===== src/rtl/ff_lib_pkg.sv =====
// Shared flip-flop library definitions.
//   ff_mode_e : run-time flip-flop personality selected by the 2-bit mode input
//   ff_op_e   : per-bit {a,b} operation code for the JK and SR personalities
package ff_lib_pkg;

  typedef enum logic [1:0] {
    FF_MODE_D  = 2'b00,
    FF_MODE_T  = 2'b01,
    FF_MODE_JK = 2'b10,
    FF_MODE_SR = 2'b11
  } ff_mode_e;

  typedef enum logic [1:0] {
    HOLD   = 2'b00,
    RESET  = 2'b01,
    SET    = 2'b10,
    TOGGLE = 2'b11
  } ff_op_e;

endpackage


===== src/rtl/ff_bit_cell.sv =====
// Combinational next-state logic for one flip-flop bit.
//   mode    in  2  flip-flop personality (D, T, JK, SR)
//   a       in  1  D / T / J / S operand
//   b       in  1  K / R operand (unused in D and T)
//   q       in  1  current bit state
//   q_next  out 1  next bit state
//   illegal out 1  SR personality with S=R=1 on this bit
module ff_bit_cell
  import ff_lib_pkg::*;
(
  input  logic [1:0] mode,
  input  logic       a,
  input  logic       b,
  input  logic       q,
  output logic       q_next,
  output logic       illegal
);

  always_comb begin
    q_next  = q;
    illegal = 1'b0;
    case (ff_mode_e'(mode))
      FF_MODE_D: q_next = a;
      FF_MODE_T: q_next = q ^ a;
      FF_MODE_JK, FF_MODE_SR: begin
        case (ff_op_e'({a, b}))
          HOLD:   q_next = q;
          RESET:  q_next = 1'b0;
          SET:    q_next = 1'b1;
          TOGGLE: begin
            // SR with S=R=1 keeps the bit at its old value and flags it.
            if (ff_mode_e'(mode) == FF_MODE_JK) q_next = ~q;
            else                                illegal = 1'b1;
          end
          default: q_next = q;
        endcase
      end
      default: q_next = q;
    endcase
  end

endmodule


===== src/rtl/multi_ff_reg.sv =====
// WIDTH-bit register bank where every bit behaves as a D, T, JK or SR
// flip-flop selected at run time, with clock enable, per-bit change flags
// and a sticky error plus saturating counter for SR S=R=1 events.
//   clk         in  1          rising-edge clock
//   rst         in  1          synchronous active-high reset
//   en          in  1          update enable; 0 holds q
//   mode        in  2          00 D, 01 T, 10 JK, 11 SR
//   a           in  WIDTH      D / T / J / S operand
//   b           in  WIDTH      K / R operand
//   err_clr     in  1          clear sr_err and sr_err_cnt
//   q           out WIDTH      register state
//   chg         out WIDTH      bits of q changed by the last update edge
//   sr_err      out 1          sticky SR-illegal flag
//   sr_err_cnt  out ERR_CNT_W  saturating count of cycles with an SR-illegal bit
module multi_ff_reg
  import ff_lib_pkg::*;
#(
  parameter int unsigned       WIDTH     = 8,
  parameter logic [WIDTH-1:0]  RST_VAL   = '0,
  parameter int unsigned       ERR_CNT_W = 4
) (
  input  logic                 clk,
  input  logic                 rst,
  input  logic                 en,
  input  logic [1:0]           mode,
  input  logic [WIDTH-1:0]     a,
  input  logic [WIDTH-1:0]     b,
  input  logic                 err_clr,
  output logic [WIDTH-1:0]     q,
  output logic [WIDTH-1:0]     chg,
  output logic                 sr_err,
  output logic [ERR_CNT_W-1:0] sr_err_cnt
);

  localparam logic [ERR_CNT_W-1:0] CNT_MAX = '1;
  localparam logic [ERR_CNT_W-1:0] CNT_ONE = ERR_CNT_W'(1);

  logic [WIDTH-1:0] q_next;
  logic [WIDTH-1:0] illegal;
  logic             sr_event;

  for (genvar i = 0; i < WIDTH; i++) begin : g_bit
    ff_bit_cell u_cell (
      .mode    (mode),
      .a       (a[i]),
      .b       (b[i]),
      .q       (q[i]),
      .q_next  (q_next[i]),
      .illegal (illegal[i])
    );
  end

  // One event per cycle regardless of how many bits are illegal.
  assign sr_event = en && (|illegal);

  always_ff @(posedge clk) begin
    if (rst) begin
      q          <= RST_VAL;
      chg        <= '0;
      sr_err     <= 1'b0;
      sr_err_cnt <= '0;
    end else begin
      if (en) begin
        q   <= q_next;
        chg <= q_next ^ q;
      end else begin
        chg <= '0;
      end

      // An event in the same cycle as err_clr wins and restarts the count at 1.
      if (sr_event) begin
        sr_err <= 1'b1;
        if (err_clr)                  sr_err_cnt <= CNT_ONE;
        else if (sr_err_cnt != CNT_MAX) sr_err_cnt <= sr_err_cnt + CNT_ONE;
      end else if (err_clr) begin
        sr_err     <= 1'b0;
        sr_err_cnt <= '0;
      end
    end
  end

endmodule


===== config.mk =====
export PLATFORM = ihp-sg13g2
export DESIGN_NAME = multi_ff_reg
export DESIGN_NICKNAME = d
export VERILOG_FILES = /design/src/rtl/ff_lib_pkg.sv /design/src/rtl/ff_bit_cell.sv /design/src/rtl/multi_ff_reg.sv
export SDC_FILE = /design/constraint.sdc
export NUM_CORES = 1
export LEC_CHECK = 0
export ABC_AREA = 1
export BUFFER_PORTS_ARGS = -buffer_cell sg13g2_buf_2
export CAP_MARGIN = 20
export CORE_UTILIZATION = 50
export DETAILED_ROUTE_END_ITERATION = 12
export GPL_ROUTABILITY_DRIVEN = 0
export PLACE_DENSITY = 0.85
export SYNTH_ARGS = -nofsm -noshare
export SYNTH_HDL_FRONTEND = slang
export SYNTH_SLANG_ARGS = --single-unit
export TNS_END_PERCENT = 100

===== constraint.sdc =====
create_clock -name clk -period 0.93 [get_ports clk]
set_input_delay 0.093 -clock clk [delete_from_list [all_inputs] [get_ports clk]]
set_output_delay 0.093 -clock clk [all_outputs]
set_load 0.03 [all_outputs]

==> results of run 1 <==
-- placed cells by master, fill, tap and decap left out, drive strengths merged --
master,Yosys,layout
nand2,43,43
buf,12,63
xnor2,8,8
nand3,25,25
xor2,1,1
nor3,1,1
tiehi,1,21
a21oi,22,22
nor2b,4,4
o21ai,25,25
nor2,22,22
and2,1,1
dfrbpq,21,21
inv,23,26
nand4,1,1
-- area by class of cell --
class | instances | area (um2) | share of cell area
Clock buffer | 5 | 72.6 | 0.0220
Tie cell | 21 | 152 | 0.0461
Inverter | 23 | 151 | 0.0456
Timing Repair Buffer | 58 | 510 | 0.154
Clock inverter | 3 | 16.3 | 0.00494
Multi-Input combinational cell | 153 | 1370 | 0.415
Sequential cell | 21 | 1030 | 0.312
-- routing by layer --
metal	routed length, um	track usage	vias to the layer above
Metal5	0	0	-
Metal4	340	0	0
Metal3	2110	0.0929	66
Metal2	2960	0.190	608
Metal1	-	-	822
-- state kept, by name, indices dropped and copies added, names as in the netlist --
name / count
q: 8
sr_err: 1
chg: 8
sr_err_cnt: 4
-- logic make-up after synthesis --
kind of cell           Yosys count
AND/OR/NAND/NOR                 97
buffers and inverters           35
other                            1
flip-flops                      21
AO/OA/AOI/OAI                   47
XOR/XNOR                         9
-- worst max-delay path, cell delays in order, from the launching register on --
cell and delay (ns):
dfrbpq_1 0.18, inv_1 0.08, xnor2_1 0.11, o21ai_1 0.15, nand2_2 0.08, nand2_1 0.04
nor2b_2 0.10
-- synth_stat cells --
master and n:
nor2_1 21, a21oi_1 22, nor2b_2 4, nand3_1 25, xor2_1 1, buf_1 9, inv_8 1, nand4_1 1
and2_1 1, nand2_2 9, o21ai_1 25, nor3_1 1, buf_2 1, inv_1 21, nor2_2 1, nand2_1 34
buf_16 1, dfrbpq_1 21, tiehi 1, xnor2_1 8, buf_8 1, inv_2 1
-- through the flow --
| step | total power [W] | setup TNS (ns) | area, um2 | hold WS (ns) | worst slack [ns] |
|---|---|---|---|---|---|
| global route | 0.00223 | -0.00430 | 3310 | 0.0537 | -0.00430 |
| CTS | 0.00214 | 0 | 3290 | 0.0495 | 0.0245 |
| finish | 0.00212 | 0 | 3310 | 0.0568 | 0.0786 |
| global placement | 0.00170 | -0.0509 | 3200 | 0.260 | -0.0279 |
| detailed placement | 0.00171 | -0.279 | 3200 | 0.256 | -0.0682 |
| floorplan | 0.00159 | 0 | 2840 | 0.146 | 0.0725 |
-- timing repair --
item	CTS	global route
endpoints found under the setup margin	0	8
setup buffers	0	0
resized for setup	0	8
-- how the worst max path moves through the flow --
stage / startpoint / to / slack [ns]
5_1_grt: q[2] / chg[2] / -0.004
3_5_place_dp: mode[0] / chg[7] / -0.07
2_1_floorplan: mode[0] / chg[2] / 0.07
6_report: q[6] / chg[6] / 0.08
4_1_cts: q[4] / chg[4] / 0.02
3_3_place_gp: mode[0] / chg[7] / -0.03
-- power by group --
group          switching (W)  internal (W)  total (W)
Combinational       0.000253      0.000154   0.000407
Clock               0.000208      0.000208   0.000416
Sequential         0.0000158       0.00128    0.00130
==> flow_summary_export.csv, run 1 <==
group,metric,value,unit
detailed_routing,route.detailed.drc,0,
yosys,muxShareOfSynthArea,0,
detailed_routing,antenna_left,0,
cts,cts_sinks,21,
sta,drv_fanout,0,
global_routing,grt_use_total,0.0673,
die,rows,19,
cts,cts_tree,"built",
die,die_y,108,um
yosys,synth_area_leaders,"dfrbpq_1 (38%), nand2_1 (9.2%), nand3_1 (8.4%)",
sta,setup-violations-final,0,
yosys,synth_xor_xnor_area_share,0.0486,
sta,post-route-min-period,0.851,ns
min_path,min_path_type,"input pin to flip-flop",
layout,areaGrowthSynthToFinish,22.9,%
worst_setup_path,worstPathRequired,1.00,ns
pwr,powerDensity,642,nW/um2
placement,placed_cells,276,
yosys,synth_area,2690,um2
yosys,synth_top_cell_area_share,0.382,
die,die_area,11700,um2
pwr,ir_drop,4.73,mV
global_routing,grt_max_degree,9,
global_routing,grt_first_pass_wirelength,8.98,mm
cts,clk_latency,0.19,ns
yosys,synth_comb_area_leader,"simple AND/OR/NAND/NOR gates",
sta,maxSlewHeadroom,0.922,
detailed_routing,first_pass_iters,4,
yosys,postSynthAreaPerCell,12.8,um2
detailed_routing,wire_per_inst,19.1,um
yosys,synthCells,210,
min_path,whs_path_depth,2,
worst_setup_path,path_class,"flip-flop to flip-flop",
detailed_routing,drt-vias-per-instance,5.27,
job,maxCapViolCount,0,
layout,diodes,0,
worst_setup_path,rr_endpoint,"chg[6]",
sta,fin_crit_sh,0.915,
global_routing,overflow,0,
worst_setup_path,startpoint_type,"flip-flop",
layout,post-route-util,0.631,
sta,worst_pin_slew,0.197,ns
worst_setup_path,cp_data_arrival_time,0.92,ns
placement,dp_hpwl,4.38,mm
yosys,ys_seq_area_frac,0.382,
die,n_tap_cell,0,
run_status,outcome,"complete, no violations",
yosys,yosysTopAreaCell,"dfrbpq_1",
yosys,ys_seq_elements,21,
sta,hold_violations,0,
cts,ctsHoldBuffers,0,
min_path,hp-start,"rst",
min_path,whs_endpoint,"sr_err_cnt[1]",
cts,cts_max_path_buffers,2,
layout,nNetsFinal,305,
sta,max_freq,1.17,GHz
cts,cts_made_buffers,5,
die,dieWidth,108,um
placement,port-buffer-count,42,
detailed_routing,drtIter0Drc,93,
cts,clkSlewWorstSetupHoldPaths,0.05,ns
worst_setup_path,worst_r2r_path_depth,6,
global_routing,grt_antenna_before_repair,0,
layout,fillers,305,
detailed_routing,vias,1496,
yosys,synth_compound_gate_area_share,0.158,
sta,finClkSkew,0.00640,ns
worst_setup_path,r2r-start,"q[6]",
global_routing,grt_pass1_vias,1451,
yosys,synth-simple-area-share,0.303,
worst_setup_path,ff2ff_setup_slack,0.08,ns
die,start_util,0.514,
yosys,ys_warn_count,1,
layout,stdcell_count,284,
yosys,synth.distinct_cells,22,
detailed_routing,wirelength,5.41,mm
worst_setup_path,end_kind,"flip-flop",
die,ioPinCount,43,
layout,drive_gt1_frac,0.264,
sta,slew_violations,0,
die,core-area,5240,um2
cts,cts_root_buf,"buf_4",
pwr,p_leak,133,nW
worst_setup_path,path_max_fanout,4,
cts,cts.htree.levels,2,
No activity file was read; power rests on OpenSTA's default activity.
==> run 2, diff against run 1 <==
SETUP_SLACK_MARGIN = 0.3   (was default)
==> flow_summary_export.csv, run 2 (synthesis results as in run 1) <==
group,metric,value,unit
run_status,outcome,"complete, no violations",
detailed_routing,antenna_left,0,
sta,fin_ws,0.0439,ns
sta,post-route-min-period,0.886,ns
cts,cts_sinks,21,
sta,hold_violations,0,
die,n_tap_cell,0,
global_routing,grt_first_pass_wirelength,9.67,mm
pwr,powerDensity,571,nW/um2
sta,finClkSkew,0.00785,ns
min_path,min_path_type,"input pin to flip-flop",
placement,port-buffer-count,42,
detailed_routing,first_pass_iters,4,
worst_setup_path,end_kind,"flip-flop",
layout,drive_gt1_frac,0.394,
layout,reg_top3,"chg x8, q x8, sr_err_cnt x4",
detailed_routing,drtIter0Drc,104,
worst_setup_path,path_max_fanout,3,
sta,rsz0062_at_grt,"yes",
sta,setup-violations-final,0,
layout,final_common_cell,"buf_2",
cts,cts_root_buf,"buf_4",
worst_setup_path,path_class,"flip-flop to flip-flop",
cts,clk_latency,0.20,ns
placement,post-place-ws,-0.0432,ns
layout,final_cell_mix,"buf_2 (38), buf_1 (28), nand2_1 (27), o21ai_1 (25), nand3_1 (25)",
die,ioPinCount,43,
global_routing,grt_use_total,0.0728,
cts,cts_tree,"built",
cts,clkSlewWorstSetupHoldPaths,0.05,ns
sta,drv_fanout,0,
die,start_util,0.514,
cts,cts_max_path_buffers,2,
layout,areaGrowthSynthToFinish,52.4,%
die,core-area,5240,um2
sta,max_freq,1.13,GHz
global_routing,grt_max_degree,9,
global_routing,overflow,0,
global_routing,grt_pass1_vias,1600,
worst_setup_path,r2r-start,"q[7]",
die,die_y,108,um
pwr,p_leak,110,nW
global_routing,grt_antenna_before_repair,0,
die,die_area,11700,um2
worst_setup_path,endpoint,"chg[7]",
sta,maxSlewHeadroom,0.910,
detailed_routing,wirelength,6.41,mm
sta,worst_pin_slew,0.227,ns
cts,cts_made_buffers,5,
pwr,ir_drop,7.29,mV
worst_setup_path,critPathLaunch,"q[7]",
detailed_routing,wire_per_inst,20.2,um
worst_setup_path,rr_endpoint,"chg[7]",
worst_setup_path,startpoint_type,"flip-flop",
detailed_routing,route.detailed.drc,0,
die,rows,19,
layout,diodes,0,
worst_setup_path,ff2ff_setup_slack,0.04,ns
worst_setup_path,worst_r2r_path_depth,7,
sta,whs,0.0648,ns
worst_setup_path,worstPathRequired,1.00,ns
die,dieWidth,108,um
sta,fin_crit_sh,0.953,
placement,dp_hpwl,4.34,mm
job,maxCapViolCount,0,
detailed_routing,drt-vias-per-instance,5.29,
sta,slew_violations,0,
cts,cts.htree.levels,2,
detailed_routing,vias,1677,
worst_setup_path,cp_data_arrival_time,0.96,ns
layout,nNetsFinal,338,
-- run 2: cell type report --
class	instances	area [um2]
clock buffers	5	72.6
clock inverters	3	16.3
fillers	219	1140
inverters	23	176
multi-input cells	153	1470
flip-flops and latches	21	1050
tie cells	21	152
repair buffers	91	1160
-- run 2: what timing repair did --
action | in CTS | in global routing
gates resized for setup | 52 | 46
gates cloned | 0 | 0
setup buffers | 21 | 13
hold buffers | 0 | 0
endpoints found under the setup margin | 31 | 33
pin swaps | 19 | 34
-- run 2: stage by stage --
stage	std cells	total power [W]	utilization	instance area [um2]	TNS, ns
2_1_floorplan	230	0.00159	-	2850	0
3_3_place_gp	275	0.00170	0.612	3210	-0.0257
3_5_place_dp	275	0.00172	0.612	3210	-0.275
4_1_cts	304	0.00224	0.703	3680	0
5_1_grt	317	0.00244	0.783	4100	-0.0180
6_report	317	0.00234	0.783	4100	0
-- run 2: power breakdown --
part	switching, W	total (W)	internal [W]
combinational	0.000306	0.000600	0.000294
sequential	0.0000245	0.00131	0.00129
clock	0.000218	0.000427	0.000208
total	0.000549	0.00234	0.00179
-- run 2: worst min-delay path by stage --
stage	startpoint	endpoint	cells past startpoint
floorplan	rst	sr_err_cnt[0]	1
global route	rst	sr_err_cnt[2]	2
global placement	rst	sr_err_cnt[2]	2
CTS	rst	sr_err_cnt[2]	2
detailed placement	rst	sr_err_cnt[2]	2
finish	rst	sr_err_cnt[2]	2
-- run 2: critical path, cell delays in order, from the launching register on --
cell and delay (ns):
dfrbpq_2 0.22, inv_4 0.04, xnor2_1 0.11, o21ai_1 0.14, nand2_2 0.11, nand2_2 0.04, nand2_1 0.04, nor2_1 0.06
-- run 2: layer usage --
metal	track usage	up-vias	wire length, um
Metal2	0.205	706	3550
Metal3	0.0983	79	2390
Metal5	0	-	0
Metal4	0.00285	0	467
Metal1	-	892	-
==> run 3, diff against run 2 <==
==> constraint.sdc (replaced) <==
create_clock -name clk -period 0.93 [get_ports clk]
set_input_delay 0.093 -clock clk [delete_from_list [all_inputs] [get_ports clk]]
set_output_delay 0.093 -clock clk [all_outputs]
set_load 0.005 [all_outputs]
==> flow_summary_export.csv, run 3 (synthesis results as in run 1) <==
group,metric,value,unit
detailed_routing,vias,1695,
detailed_routing,drtIter0Drc,136,
cts,cts_root_buf,"buf_4",
die,core-area,5240,um2
die,ioPinCount,43,
pwr,ir_drop,5.13,mV
layout,final_area,3850,um2
worst_setup_path,worst_r2r_path_depth,8,
cts,clk_latency,0.19,ns
cts,clkSlewWorstSetupHoldPaths,0.05,ns
die,start_util,0.514,
worst_setup_path,rr_endpoint,"chg[5]",
detailed_routing,dr_wl_metal3,2.31,mm
worst_setup_path,end_kind,"flip-flop",
placement,place_area,3200,um2
sta,whs,0.0720,ns
cts,cts.htree.levels,2,
global_routing,grt_use_total,0.0710,
pwr,powerDensity,580,nW/um2
worst_setup_path,critPathLaunch,"q[5]",
detailed_routing,first_pass_iters,4,
cts,ctsHoldBuffers,0,
layout,fillers,240,
worst_setup_path,critPathSlowestCell,"dfrbpq_2",
detailed_routing,metal4_length,462,um
detailed_routing,drt-vias-per-instance,5.49,
worst_setup_path,crit_path_frequent_cell,"nand2_2",
cts,cts_max_path_buffers,2,
worst_setup_path,ff2ff_setup_slack,0.03,ns
pwr,p_leak,120,nW
layout,diodes,0,
worst_setup_path,r2r-start,"q[5]",
detailed_routing,antenna_left,0,
global_routing,grt_max_degree,9,
detailed_routing,wirelength,6.40,mm
detailed_routing,wirelength_metal2,3.61,mm
detailed_routing,wire_per_inst,20.7,um
layout,final_common_cell,"buf_2",
cts,cts_tree,"built",
placement,port-buffer-count,42,
worst_setup_path,path_class,"flip-flop to flip-flop",
sta,rsz0062_at_grt,"yes",
sta,worst_pin_slew,0.212,ns
die,dieWidth,108,um
layout,final_cell_mix,"buf_2 (47), o21ai_1 (25), nand3_1 (25), buf_1 (24), nand2_1 (23)",
layout,areaGrowthSynthToFinish,43.2,%
run_status,outcome,"complete, no violations",
min_path,min_path_type,"input pin to flip-flop",
sta,setup-violations-final,0,
die,die_area,11700,um2
worst_setup_path,path_max_fanout,5,
global_routing,grt_pass1_vias,1528,
sta,post-route-min-period,0.896,ns
global_routing,grt_antenna_before_repair,0,
worst_setup_path,worstPathRequired,1.01,ns
worst_setup_path,slowest_delay,0.21,ns
worst_setup_path,cp_data_arrival_time,0.98,ns
worst_setup_path,crit_chain,"inv_4 -> buf_1 -> o21ai_1 -> nand3_1 -> nand2_2 -> nand2_2 -> nand2_2 -> nor2_2",
die,rows,19,
die,n_tap_cell,0,
sta,hold_violations,0,
global_routing,overflow,0,
sta,drv_fanout,0,
worst_setup_path,endpoint,"chg[5]",
cts,cts_sinks,21,
sta,finClkSkew,0.00660,ns
global_routing,grt_first_pass_wirelength,9.43,mm
job,maxCapViolCount,0,
detailed_routing,route.detailed.drc,0,
sta,max_freq,1.12,GHz
layout,drive_gt1_frac,0.414,
detailed_routing,top_layer,"Metal5",
layout,nNetsFinal,330,
die,die_y,108,um
sta,fin_crit_sh,0.963,
layout,reg_top3,"chg x8, q x8, sr_err_cnt x4",
cts,cts_made_buffers,5,
sta,slew_violations,0,
worst_setup_path,startpoint_type,"flip-flop",
placement,dp_hpwl,4.38,mm
sta,maxSlewHeadroom,0.915,
[run 3: cell count changes in the layout (fill, tap and decap cells not counted), sizes merged]
cell | before | now
buf | 96 | 88
[run 3: worst min-delay path by stage]
stage,startpoint,endpoint,slack (ns),depth (start not counted)
detailed placement,rst,sr_err_cnt[2],0.27,2
finish,rst,sr_err,0.07,2
global placement,rst,sr_err_cnt[1],0.26,2
floorplan,rst,sr_err_cnt[0],0.15,1
CTS,rst,sr_err_cnt[1],0.06,2
global route,rst,sr_err,0.07,2
[run 3: worst max-delay path: cells and delay by family, from the launching register on]
family / cells / cell delay (ns)
buffers and inverters: 2 / 0.11
and+or+nand+nor: 5 / 0.34
AOI/OAI and AO/OA: 1 / 0.12
DFF: 1 / 0.21
[run 3: routing by layer]
layer | vias up | GRT usage
Metal2 | 728 | 0.204
Metal5 | - | 0
Metal3 | 85 | 0.0944
Metal4 | 4 | 0.00122
Metal1 | 878 | -
[run 3: power breakdown]
part | switching [W] | internal (W) | total, W
clock | 0.000237 | 0.000209 | 0.000445
combinational | 0.000251 | 0.000226 | 0.000477
sequential | 0.0000242 | 0.00129 | 0.00131
total | 0.000512 | 0.00172 | 0.00223
[run 3: area by class of cell]
type                       count  area [um2]  share of cell area
inverter                      23         185              0.0480
multi-input combinational    153        1490               0.388
timing repair buffer          83         884               0.229
clock inverter                 3        16.3             0.00424
tie                           21         152              0.0396
clock buffer                   5        72.6              0.0188
sequential                    21        1050               0.272
[run 3: metrics by stage]
step	total power (W)	TNS, ns	util	setup WS [ns]	std cells
floorplan	0.00155	0	-	0.0725	230
global placement	0.00165	-0.0730	0.610	-0.0228	276
detailed placement	0.00166	-0.250	0.610	-0.0499	276
CTS	0.00215	0	0.668	0.0960	294
global route	0.00234	-0.0104	0.735	-0.0104	309
finish	0.00223	0	0.735	0.0343	309
[run 3: repair_timing]
action / 4_1_cts / 5_1_grt
pin swaps: 16 / 27
gates resized for setup: 37 / 47
setup endpoints to repair: 30 / 31
setup buffers: 10 / 15
